===== src/rtl/result_serializer_pkg.sv =====
// Shared types and constants for the result serializer: FSM state encoding,
// default MISR tap mask, and an elaboration-time log2 helper.
package result_serializer_pkg;

   typedef enum logic {
      IDLE  = 1'b0,
      SHIFT = 1'b1
   } state_t;

   localparam int          DEFAULT_WIDTH = 31;
   localparam logic [30:0] DEFAULT_POLY  = 31'h4800_0000;  // taps 30 and 27

   // Smallest r with 2**r >= n; used to check that the shift counter is wide enough.
   function automatic int clog2(input int n);
      int r;
      r = 0;
      while ((1 << r) < n) r++;
      return r;
   endfunction

endpackage


===== src/rtl/result_serializer_misr.sv =====
// Multiple-input signature register: folds one WIDTH-bit result per enabled
// cycle into a Galois-free (external-XOR) LFSR signature.
module misr_reg
   import result_serializer_pkg::*;
#(
   parameter int               WIDTH = DEFAULT_WIDTH,
   parameter logic [WIDTH-1:0] POLY  = WIDTH'(DEFAULT_POLY)
) (
   input  logic             clk,
   input  logic             rst,
   input  logic             clr,
   input  logic             en,
   input  logic [WIDTH-1:0] res,
   output logic [WIDTH-1:0] sig
);

   logic fb;

   assign fb = ^(sig & POLY);

   // NOTE: sequential state uses non-blocking assignments so every register
   // samples the pre-edge values of its neighbours.
   always_ff @(posedge clk) begin
      if (rst)
         sig <= '0;
      else if (clr)
         sig <= '0;
      else if (en)
         sig <= {sig[WIDTH-2:0], fb} ^ res;
   end

endmodule


===== src/rtl/result_serializer.sv =====
// Folds compressor results into a MISR and, on request, shifts a snapshot of
// the signature out MSB-first on a single serial pin.
module result_serializer
   import result_serializer_pkg::*;
#(
   parameter int               WIDTH = DEFAULT_WIDTH,
   parameter logic [WIDTH-1:0] POLY  = WIDTH'(DEFAULT_POLY),
   parameter int               CNT_W = 5
) (
   input  logic             clk,
   input  logic             rst,
   input  logic             en,
   input  logic [WIDTH-1:0] res,
   input  logic             clr,
   input  logic             dump,
   output logic [WIDTH-1:0] sig,
   output logic             sout,
   output logic             sout_valid,
   output logic             sout_last,
   output logic             busy
);

   if (WIDTH < 2 || clog2(WIDTH) > CNT_W) begin : g_bad_cfg
      $error("result_serializer: WIDTH must be >= 2 and fit in CNT_W counter bits");
   end

   state_t             state_q, state_d;
   logic [WIDTH-1:0]   shadow_q;
   logic [CNT_W-1:0]   cnt_q;

   misr_reg #(
      .WIDTH (WIDTH),
      .POLY  (POLY)
   ) u_misr (
      .clk (clk),
      .rst (rst),
      .clr (clr),
      .en  (en),
      .res (res),
      .sig (sig)
   );

   always_ff @(posedge clk) begin
      if (rst)
         state_q <= IDLE;
      else
         state_q <= state_d;
   end

   // NOTE: every variable assigned in always_comb gets a default first, so no
   // path through the block can leave it unassigned and infer a latch.
   always_comb begin
      state_d = state_q;
      case (state_q)
         IDLE:    if (dump) state_d = SHIFT;
         SHIFT:   if (cnt_q == '0) state_d = IDLE;
         default: state_d = IDLE;
      endcase
   end

   always_comb begin
      sout       = 1'b0;
      sout_valid = 1'b0;
      sout_last  = 1'b0;
      busy       = 1'b0;
      if (state_q == SHIFT) begin
         sout       = shadow_q[WIDTH-1];
         sout_valid = 1'b1;
         sout_last  = (cnt_q == '0);
         busy       = 1'b1;
      end
   end

   // The snapshot takes sig before this edge's clr/en, so the readout never
   // includes the result sampled alongside dump.
   // NOTE: the shadow is a plain datapath register, reset so the debug view
   // and serial path are deterministic after rst.
   always_ff @(posedge clk) begin
      if (rst) begin
         shadow_q <= '0;
         cnt_q    <= '0;
      end else begin
         case (state_q)
            IDLE: begin
               if (dump) begin
                  shadow_q <= sig;
                  cnt_q    <= CNT_W'(WIDTH - 1);
               end
            end
            SHIFT: begin
               if (cnt_q != '0) begin
                  shadow_q <= shadow_q << 1;
                  cnt_q    <= cnt_q - 1'b1;
               end
            end
            default: ;
         endcase
      end
   end

endmodule


===== config.mk =====
export PLATFORM = ihp-sg13g2
export DESIGN_NAME = result_serializer
export DESIGN_NICKNAME = d
export VERILOG_FILES = /design/src/rtl/result_serializer_pkg.sv /design/src/rtl/result_serializer_misr.sv /design/src/rtl/result_serializer.sv
export SDC_FILE = /design/constraint.sdc
export NUM_CORES = 1
export LEC_CHECK = 0
export ABC_AREA = 0
export BUFFER_PORTS_ARGS = -buffer_cell sg13g2_buf_2
export CAP_MARGIN = 15
export CORE_UTILIZATION = 60
export CTS_CLUSTER_SIZE = 4
export DETAILED_ROUTE_END_ITERATION = 7
export MAX_ROUTING_LAYER = Metal4
export PLACE_DENSITY = 0.92
export SLEW_MARGIN = 25
export SYNTH_ARGS = -nofsm -noshare
export SYNTH_HDL_FRONTEND = slang
export SYNTH_HIERARCHICAL = 1
export SYNTH_SLANG_ARGS = --single-unit

===== constraint.sdc =====
create_clock -name clk -period 2.19 [get_ports clk]
set_clock_uncertainty 0.05 [all_clocks]
set_input_delay 0.3285 -clock clk [delete_from_list [all_inputs] [get_ports clk]]
set_output_delay 0.3285 -clock clk [all_outputs]
set_load 0.01 [all_outputs]

==> flow_metrics.tcl, run 1 <==
set metrics [dict create \
    status "complete, but fails checks" \
    failed_checks "max-fanout violations" \
    n_antenna_cell 0 \
    place_inst 569 \
    setup_repair_after_global_routing_missed_its_margin "no" \
    cp.buffers_inverters 2 \
    fraction_of_synthesized_cell_area_taken_by_the_top_area_cell_type_pct 48.34 \
    critical_path_class "reg2reg" \
    synth.yosys.seq_area_share_pct 48.34 \
    hold_viol 0 \
    crit_fanout 8 \
    core_area_um2 10880 \
    initial_core_util_pct 63.36 \
    dieHeight_um 142.2 \
    layout.filler_cells 423 \
    dp_hpwl_mm 10.77 \
    fin_area_um2 8413 \
    postCtsSetupBuffers 0 \
    layout-area-overhead-vs-synth_pct 22.09 \
    grt_overflow 0 \
    layout_worst_path_cycle_share_pct 69.98 \
    timing.critical_path.slowest_stage_cell "sg13g2_buf_1" \
    fanout_violations 1 \
    synth.lib_cells_used.distinct 29 \
    grt_pass1_vias 3604 \
    cts.reportedPaths.clkPinSlew_ns 0.03 \
    pre_cts_ws_ns 0.6659 \
    taps 0 \
    cellLeakagePower_nw 215.2 \
    placed_area_um2 7956 \
    ctsHoldBuffers 0 \
    ctsLongestPathBuffers 2 \
    share_of_post_route_cells_with_drive_strength_above_1_pct 16.72 \
    cts_tree "built" \
    final_cell_mix "70 x sg13g2_buf_2, 68 x sg13g2_dfrbpq_1, 68 x sg13g2_tiehi" \
    critPathMostFrequentCell "sg13g2_buf_1" \
    first_pass_grt_wire_length_mm 23.01 \
    setup_tns_after_final_layout_ns 0 \
    footprint_of_the_multi_input_gates_um2 3106 \
    remaining_drc_errors 0 \
    most_common_cell_after_layout_fill_and_taps_aside "sg13g2_buf_2" \
    critical_path.max_stage_delay_ns 0.27 \
    total_of_endpoints_with_negative_setup_slack_in_the_final_report 0 \
    drt-wirelength-per-cell_um 23.98 \
    syn_area_per_cell_um2 16.37 \
    fmaxAchievable_mhz 652.5 \
    setup_ws_ns 0.6575 \
    clock_latency_ns 0.34 \
    synth_top_cells_by_area "sg13g2_dfrbpq_1 48%, sg13g2_o21ai_1 7.9%, sg13g2_nor2_1 6.6%, sg13g2_a221oi_1 6.1%, sg13g2_xor2_1 6.1%" \
    synth.largest_area_cell "sg13g2_dfrbpq_1" \
    cts_h_tree_depth 4 \
    numClockSinks 68 \
    ports 71 \
    place.port_buffers 70 \
    ys_ff_latch 68 \
    final-max-slew-violation-count 0 \
    gp_routability_congestion 0.6787 \
    core.rowCount 27 \
    regArea_um2 3331 \
    max-cap-violations 0 \
    dr.first_iter.drc_count 379 \
    die_w_um 142.2 \
    synthesis.area_um2 6891 \
    worst_hold_path_type "in2reg" \
    layout.nets 624 \
    globalRouteTotalUtil_pct 13.92 \
    die_area_um2 20210 \
    timing.critical_path.arrival_ns 1.67 \
    cp_data_required_time_ns 2.33 \
    tightestPinTransition_ns 0.2505 \
    largest_net_degree_at_the_start_of_global_routing 17 \
    detailedRoute.firstPassIterationCount 5 \
    cts-resized-gates 0 \
    crit_family "buffers and inverters" \
    final_cells 598 \
    cts_made_buffers 17 \
    num_vias 3618 \
    layout_min_cycle_time_ns 1.533 \
    cts_root_buf "sg13g2_buf_4" \
    max_slew_margin_pct 90.01 \
    synthesis.yosys.warnings 4 \
    number_of_cells_produced_by_synthesis 421 \
    totalPowerFinal_w 0.003176 \
    via_per_inst 6.050 \
    pwr_density_cell_nw_per_um2 377.6 \
    max_ir_drop_vdd_mv 3.259 \
    number_of_antenna_violations_at_the_first_check_in_global_routing 0 \
    critPathCaptureType "flop" \
    worst_setup_path_start_kind "flop" \
    finalWirelength_mm 14.34 \
    cp_cell_sequence "or3_1 -> nor2_2 -> buf_1 -> buf_1 -> a21oi_1 -> a221oi_1" \
    ant_nets 0 \
]
[tightest hold or removal path, delay by kind of cell]
family,cells,cell delay [ns]
xor gates and xnor gates,1,0.05
and+or+nand+nor,2,0.09
buffers and inverters,1,0.06
[routing by layer]
layer | track usage, % | vias to the layer above | wire length [um]
Metal1 | - | 1805 | -
Metal2 | 26.95 | 1622 | 7573
Metal4 | 0.5768 | 0 | 958
Metal3 | 14.17 | 191 | 5810
Metal5 | - | - | 0
[power breakdown]
part,internal [W],switching (W)
Sequential,0.00179,0.0000592
Combinational,0.000150,0.000249
Clock,0.000567,0.000358
[Yosys cell counts]
library cell     count
sg13g2_inv_2         1
sg13g2_xnor2_1       2
sg13g2_nor4_1        3
sg13g2_o21ai_1      60
sg13g2_or3_1         1
sg13g2_or2_1         3
sg13g2_nand3b_1      2
sg13g2_buf_1        22
sg13g2_a21oi_1      31
sg13g2_tiehi         2
sg13g2_a221oi_1     29
sg13g2_buf_8         6
sg13g2_and2_1        2
sg13g2_buf_4         3
sg13g2_a21oi_2      10
sg13g2_nor2_1       63
sg13g2_nand4_1       1
sg13g2_nor2b_1       4
sg13g2_nor2_2        1
sg13g2_buf_2         9
sg13g2_nand3_1       2
sg13g2_nand2_1       3
sg13g2_mux2_1        1
sg13g2_nand2b_1     30
sg13g2_inv_1         1
sg13g2_xor2_1       29
sg13g2_dfrbpq_1     68
sg13g2_nor4_2        1
sg13g2_nor3_1       31
[final cells by class]
cell class	instances	share of cell area [%]
sequential	68	39.59
tie	68	5.866
clock buffer	17	4.658
inverter	2	0.1510
clock inverter	12	0.7764
multi-input combinational	309	36.92
timing repair buffer	122	12.03
[path summary, 6_finish.rpt]
check | start | to | slack (ns) | cells after the start
setup / recovery | cnt_q[4] | shadow_q[14] | 0.66 | 6
hold / removal | res[9] | u_misr/sig[9] | 0.18 | 4
setup reg to reg | cnt_q[4] | shadow_q[14] | 0.66 | 6
hold reg to reg | shadow_q[1] | shadow_q[2] | 0.29 | 2
[flip-flops by register name (all words and copies together) (netlist names)]
| register | flops |
|---|---|
| shadow_q | 31 |
| u_misr/sig | 31 |
| cnt_q | 5 |
| state_q | 1 |
[through the flow]
stage | hold slack [ns] | util (%)
after floorplan | 0.2362 | -
after global routing | 0.1553 | 77.36
after CTS | 0.1604 | 77.36
final | 0.1757 | 77.36
after global placement | 0.2499 | 73.16
after detailed placement | 0.2601 | 73.16
[kinds of logic after synthesis]
kind of cell | share of synthesized area, %
AOI/OAI and AO/OA | 20.19
and+or+nand+nor | 18.09
muxes | 0.2633
other | 0.2106
xor gates and xnor gates | 6.530
buffers and inverters | 6.372
DFF | 48.34
Note: power is estimated with default switching activity, not from simulation.
==> run 2, diff against run 1 <==
--- a/config.mk
+++ b/config.mk
@@ -8,11 +8,11 @@
 export ABC_AREA = 0
 export BUFFER_PORTS_ARGS = -buffer_cell sg13g2_buf_2
 export CAP_MARGIN = 15
-export CORE_UTILIZATION = 60
+export CORE_UTILIZATION = 51
 export CTS_CLUSTER_SIZE = 4
 export DETAILED_ROUTE_END_ITERATION = 7
 export MAX_ROUTING_LAYER = Metal4
-export PLACE_DENSITY = 0.92
+export PLACE_DENSITY = 0.84
 export SLEW_MARGIN = 25
 export SYNTH_ARGS = -nofsm -noshare
 export SYNTH_HDL_FRONTEND = slang
==> constraint.sdc (replaced) <==
create_clock -name clk -period 1.4 [get_ports clk]
set_clock_uncertainty 0.05 [all_clocks]
set_input_delay 0.21 -clock clk [delete_from_list [all_inputs] [get_ports clk]]
set_output_delay 0.21 -clock clk [all_outputs]
set_load 0.01 [all_outputs]
==> flow_metrics.tcl, run 2 (synthesized netlist as in run 1, its figures left out) <==
set metrics [dict create \
    share_of_post_route_cells_with_drive_strength_above_1_pct 18.39 \
    core.rowCount 30 \
    cellLeakagePower_nw 334.9 \
    cts.reportedPaths.clkPinSlew_ns 0.03 \
    layout_min_cycle_time_ns 1.321 \
    hold_viol 0 \
    wl_metal3_mm 5.769 \
    cts_root_buf "sg13g2_buf_4" \
    final_cell_mix "78 x sg13g2_buf_2, 68 x sg13g2_tiehi, 66 x sg13g2_dfrbpq_1" \
    grt_overflow 0 \
    largest_net_degree_at_the_start_of_global_routing 17 \
    layout_worst_path_cycle_share_pct 94.36 \
    critical_path_class "reg2out" \
    max_ir_drop_vdd_mv 6.799 \
    critPathCaptureType "primary output" \
    ant_nets 0 \
    wl_metal2_mm 7.765 \
    ctsHoldBuffers 0 \
    status "complete, but fails checks" \
    number_of_antenna_violations_at_the_first_check_in_global_routing 0 \
    fmaxAchievable_mhz 757.0 \
    first_pass_grt_wire_length_mm 22.78 \
    top_regs "shadow_q x31, u_misr/sig x31, cnt_q x5" \
    cp_data_required_time_ns 1.14 \
    dp_hpwl_mm 11.00 \
    initial_core_util_pct 52.53 \
    max_slew_margin_pct 91.98 \
    worst_hold_path_type "in2reg" \
    routed-wl-metal4_um 797 \
    place_inst 577 \
    final_cells 609 \
    setup_repair_after_global_routing_missed_its_margin "no" \
    pwr_density_cell_nw_per_um2 584.6 \
    num_vias 3620 \
    drt-wirelength-per-cell_um 23.53 \
    layout.nets 635 \
    layout-area-overhead-vs-synth_pct 23.72 \
    total_of_endpoints_with_negative_setup_slack_in_the_final_report 0 \
    taps 0 \
    fanout_violations 1 \
    die_w_um 151.2 \
    via_per_inst 5.944 \
    reg2reg_slack_ns 0.15 \
    place.port_buffers 70 \
    n_antenna_cell 0 \
    clock_latency_ns 0.34 \
    worst_setup_path_start_kind "flop" \
    gp_routability_congestion 0.6751 \
    dr.first_iter.drc_count 278 \
    globalRouteTotalUtil_pct 11.98 \
    dieHeight_um 151.2 \
    numClockSinks 68 \
    ports 71 \
    tightestPinTransition_ns 0.2011 \
    crit_fanout 8 \
    grt_pass1_vias 3545 \
    max-cap-violations 0 \
    most_common_cell_after_layout_fill_and_taps_aside "sg13g2_buf_2" \
    setup_tns_after_final_layout_ns 0 \
    cts_tree "built" \
    ctsLongestPathBuffers 2 \
    detailedRoute.firstPassIterationCount 4 \
    timing.critical_path.arrival_ns 1.06 \
    remaining_drc_errors 0 \
    post-route-util_pct 64.99 \
    failed_checks "max-fanout violations" \
    cts_h_tree_depth 4 \
    die_area_um2 22870 \
    final-max-slew-violation-count 0 \
    finalWirelength_mm 14.33 \
    cts_made_buffers 17 \
    core_area_um2 13120 \
]
-- run 2: path summary, 6_finish.rpt --
| path | startpoint | end | depth (start not counted) |
|---|---|---|---|
| worst max-delay path | cnt_q[3] | sout_last | 4 |
| worst min-delay path | clr | u_misr/sig[27] | 3 |
| worst max register to register | cnt_q[4] | shadow_q[14] | 6 |
| worst min register to register | shadow_q[0] | shadow_q[0] | 2 |
-- run 2: layer usage --
metal   part of all wire (%)  GRT usage [%]
Metal5                     0              -
Metal4                   5.6         0.3365
Metal3                    40          12.15
Metal2                    54          23.40
-- run 2: stage by stage --
stage	area, um^2	setup WS [ns]	power (W)	hold slack, ns
floorplan	7370	0.3677	0.003357	0.2362
global placement	8027	0.2387	0.003509	0.2576
detailed placement	8027	0.1669	0.003537	0.2575
CTS	8493	0.004536	0.004980	0.01624
global route	8526	0.009546	0.005168	0.02713
finish	8526	0.07902	0.004985	0.03168
-- run 2: cell type report --
cell class                 count  area [um^2]
clock buffer                  17        391.9
clock inverter                12        65.32
fill                         661         4592
inverter                       2        12.70
multi-input combinational    309         3114
sequential                    68         3335
tie                           68        493.5
timing repair buffer         133         1114
-- run 2: critical path: stages, from the launching register on --
cell,delay (ns)
sg13g2_dfrbpq_2,0.20
sg13g2_or3_1,0.18
sg13g2_buf_4,0.11
sg13g2_nor3_2,0.11
sg13g2_buf_2,0.12
-- run 2: power breakdown --
part | switching [W] | total, W | internal, W
registers | 0.0000934 | 0.00290 | 0.00281
logic | 0.000390 | 0.000645 | 0.000255
clock network | 0.000552 | 0.00144 | 0.000886
total | 0.00104 | 0.00498 | 0.00395
-- run 2: repair_timing --
action / in CTS / in global routing
pin swaps: 0 / 2
setup endpoints to repair: 1 / 1
setup buffers: 0 / 3
endpoints found under the hold margin: 0 / 0
resized for setup: 2 / 4
==> run 3, diff against run 2 <==
--- a/config.mk
+++ b/config.mk
@@ -8,11 +8,13 @@
 export ABC_AREA = 0
 export BUFFER_PORTS_ARGS = -buffer_cell sg13g2_buf_2
 export CAP_MARGIN = 15
-export CORE_UTILIZATION = 51
+export CORE_UTILIZATION = 35
 export CTS_CLUSTER_SIZE = 4
 export DETAILED_ROUTE_END_ITERATION = 7
+export HOLD_SLACK_MARGIN = 0.05
 export MAX_ROUTING_LAYER = Metal4
-export PLACE_DENSITY = 0.84
+export PLACE_DENSITY = 0.62
+export SETUP_SLACK_MARGIN = 0.5
 export SLEW_MARGIN = 25
 export SYNTH_ARGS = -nofsm -noshare
 export SYNTH_HDL_FRONTEND = slang
==> flow_metrics.tcl, run 3 (synthesized netlist as in run 1, its figures left out) <==
set metrics [dict create \
    status "complete, but fails checks" \
    failed_checks "max-fanout violations" \
    footprint_of_the_multi_input_gates_um2 3230 \
    ports 71 \
    dieHeight_um 175.3 \
    taps 0 \
    cts_made_buffers 17 \
    timing.critical_path.slowest_stage_cell "sg13g2_dfrbpq_2" \
    crit_family "simple AND/OR/NAND/NOR gates" \
    clock_latency_ns 0.29 \
    core.rowCount 36 \
    via_per_inst 5.572 \
    n_antenna_cell 0 \
    core_area_um2 19010 \
    max-cap-violations 0 \
    die_w_um 175.3 \
    gr-usage-metal3_pct 10.47 \
    layout.filler_cells 1109 \
    ctsLongestPathBuffers 2 \
    place.port_buffers 70 \
    cts.reportedPaths.clkPinSlew_ns 0.03 \
    cp_data_required_time_ns 1.48 \
    seqPwrFrac_pct 46.7 \
    globalRouteTotalUtil_pct 9.044 \
    setup_ws_ns 0.1635 \
    pwr_density_cell_nw_per_um2 654.3 \
    grt-busiest-layer "Metal2" \
    final-max-slew-violation-count 0 \
    first_pass_grt_wire_length_mm 23.21 \
    layout_worst_path_cycle_share_pct 88.32 \
    gp_routability_congestion 0.6308 \
    fmaxAchievable_mhz 808.7 \
    num_vias 3516 \
    top_regs "shadow_q x31, u_misr/sig x31, cnt_q x5" \
    power.net_switching_w 0.001246 \
    cellLeakagePower_nw 655.9 \
    total_of_endpoints_with_negative_setup_slack_in_the_final_report 0 \
    initial_core_util_pct 36.25 \
    combinationalPowerShare_pct 13.7 \
    wl_metal2_mm 7.978 \
    cp.buffers_inverters 3 \
    hold_viol 0 \
    reg2reg_slack_ns 0.16 \
    cts_h_tree_depth 4 \
    remaining_drc_errors 0 \
    max_ir_drop_vdd_mv 9.177 \
    metal2_usage_pct 16.23 \
    timing.hold.worst.start "clr" \
    timing.critical_path.arrival_ns 1.32 \
    die_area_um2 30740 \
    critPathCaptureType "flop" \
    tightestPinTransition_ns 0.2801 \
    reg2reg_from "cnt_q[2]" \
    ff2ff_path_depth 7 \
    timing.rr.end "shadow_q[25]" \
    place_inst 575 \
    critical_path_class "reg2reg" \
    setup_repair_after_global_routing_missed_its_margin "yes" \
    dr.first_iter.drc_count 152 \
    drt-wirelength-per-cell_um 23.06 \
    layout_min_cycle_time_ns 1.237 \
    regArea_um2 3391 \
    detailedRoute.firstPassIterationCount 4 \
    fanout_violations 1 \
    hold-path-cell-count 3 \
    cts_root_buf "sg13g2_buf_8" \
    numClockSinks 68 \
    grt_overflow 0 \
    grt_pass1_vias 3640 \
    dp_hpwl_mm 10.50 \
    crit_fanout 8 \
    final_cells 631 \
    cp_cell_sequence "or3_1 -> buf_2 -> nor2_2 -> buf_8 -> buf_16 -> a21oi_2 -> a221oi_1" \
    worst_setup_path_start_kind "flop" \
    finalWirelength_mm 14.55 \
    cts_tree "built" \
    worst_hold_path_type "in2reg" \
    fraction_of_power_spent_switching_nets_pct 19.94 \
    setup_tns_after_final_layout_ns 0 \
    min_to "u_misr/sig[27]" \
    routed-wl-metal4_um 144 \
    layout.nets 654 \
    max_slew_margin_pct 88.83 \
    most_common_cell_after_layout_fill_and_taps_aside "sg13g2_buf_2" \
    clkPwrFrac_pct 39.6 \
    share_of_post_route_cells_with_drive_strength_above_1_pct 28.84 \
    largest_net_degree_at_the_start_of_global_routing 17 \
    globalRoutemetal4Util_pct 0 \
    wl_metal3_mm 6.426 \
    internal-power_w 0.004999 \
    number_of_antenna_violations_at_the_first_check_in_global_routing 0 \
    ant_nets 0 \
    final_cell_mix "80 x sg13g2_buf_2, 68 x sg13g2_tiehi, 62 x sg13g2_nor2_1" \
    pre_cts_ws_ns 0.1494 \
    critical_path.max_stage_delay_ns 0.20 \
    layout-area-overhead-vs-synth_pct 38.52 \
]
==> run 3: cell types whose count changed in the layout (fill, tap and decap cells not counted), moves of 3 or more <==
cell,previous run,this run
sg13g2_dfrbpq_2,2,33
sg13g2_buf_1,54,57
sg13g2_a21oi_2,10,24
sg13g2_buf_8,16,13
sg13g2_dfrbpq_1,66,35
sg13g2_buf_16,0,19
sg13g2_a21oi_1,31,17
==> run 3: worst max-delay path by stage <==
stage / start / depth (start not counted) / end
final: cnt_q[2] / 7 / shadow_q[25]
after global routing: cnt_q[4] / 7 / shadow_q[15]
after CTS: cnt_q[4] / 3 / sout_last
after detailed placement: cnt_q[4] / 5 / shadow_q[13]
after global placement: cnt_q[0] / 5 / shadow_q[22]
after floorplan: cnt_q[2] / 6 / shadow_q[24]
==> run 3: final cells by class <==
| cell class | count | area share [%] |
|---|---|---|
| Clock inverter | 12 | 0.6843 |
| Timing Repair Buffer | 152 | 16.57 |
| Tie cell | 68 | 5.170 |
| Multi-Input combinational cell | 309 | 33.83 |
| Sequential cell | 68 | 35.53 |
| Inverter | 2 | 0.1331 |
| Clock buffer | 20 | 8.078 |
==> run 3: metrics by stage <==
step | hold slack (ns) | util, % | power [W] | area (um^2)
6_report | 0.09254 | 50.22 | 0.006245 | 9546
5_1_grt | 0.08633 | 50.22 | 0.006467 | 9546
4_1_cts | 0.07289 | 49.01 | 0.006211 | 9315
3_5_place_dp | 0.2749 | 42.21 | 0.003533 | 8023
3_3_place_gp | 0.2643 | 42.21 | 0.003520 | 8023
2_1_floorplan | 0.2362 | - | 0.003367 | 7394
==> run 3: worst min-delay path, delay by kind of cell <==
family	cells	cell delay (ns)
AND/OR/NAND/NOR	2	0.13
buffers and inverters	1	0.06
==> run 3: timing repair <==
item | 4_1_cts | 5_1_grt
pin swaps | 18 | 14
setup buffers | 18 | 5
resized for setup | 63 | 33
endpoints found under the setup margin | 54 | 58
hold buffers | 1 | 0
endpoints found under the hold margin | 3 | 0
gates cloned | 0 | 0
==> run 3: power groups by stage <==
| stage | Sequential (W) | Clock (W) | Combinational (W) |
|---|---|---|---|
| after global placement | 0.00292 | 0 | 0.000603 |
| after global routing | 0.00293 | 0.00261 | 0.000934 |
| after CTS | 0.00291 | 0.00252 | 0.000777 |
| final | 0.00291 | 0.00248 | 0.000855 |
| after detailed placement | 0.00292 | 0 | 0.000611 |
| after floorplan | 0.00290 | 0 | 0.000464 |
==> run 3: metal layers <==
| metal | vias up | share of wire [%] |
|---|---|---|
| Metal1 | 1880 | - |
| Metal2 | 1585 | 55 |
| Metal3 | 51 | 44 |
| Metal4 | 0 | 0.99 |
| Metal5 | - | 0 |
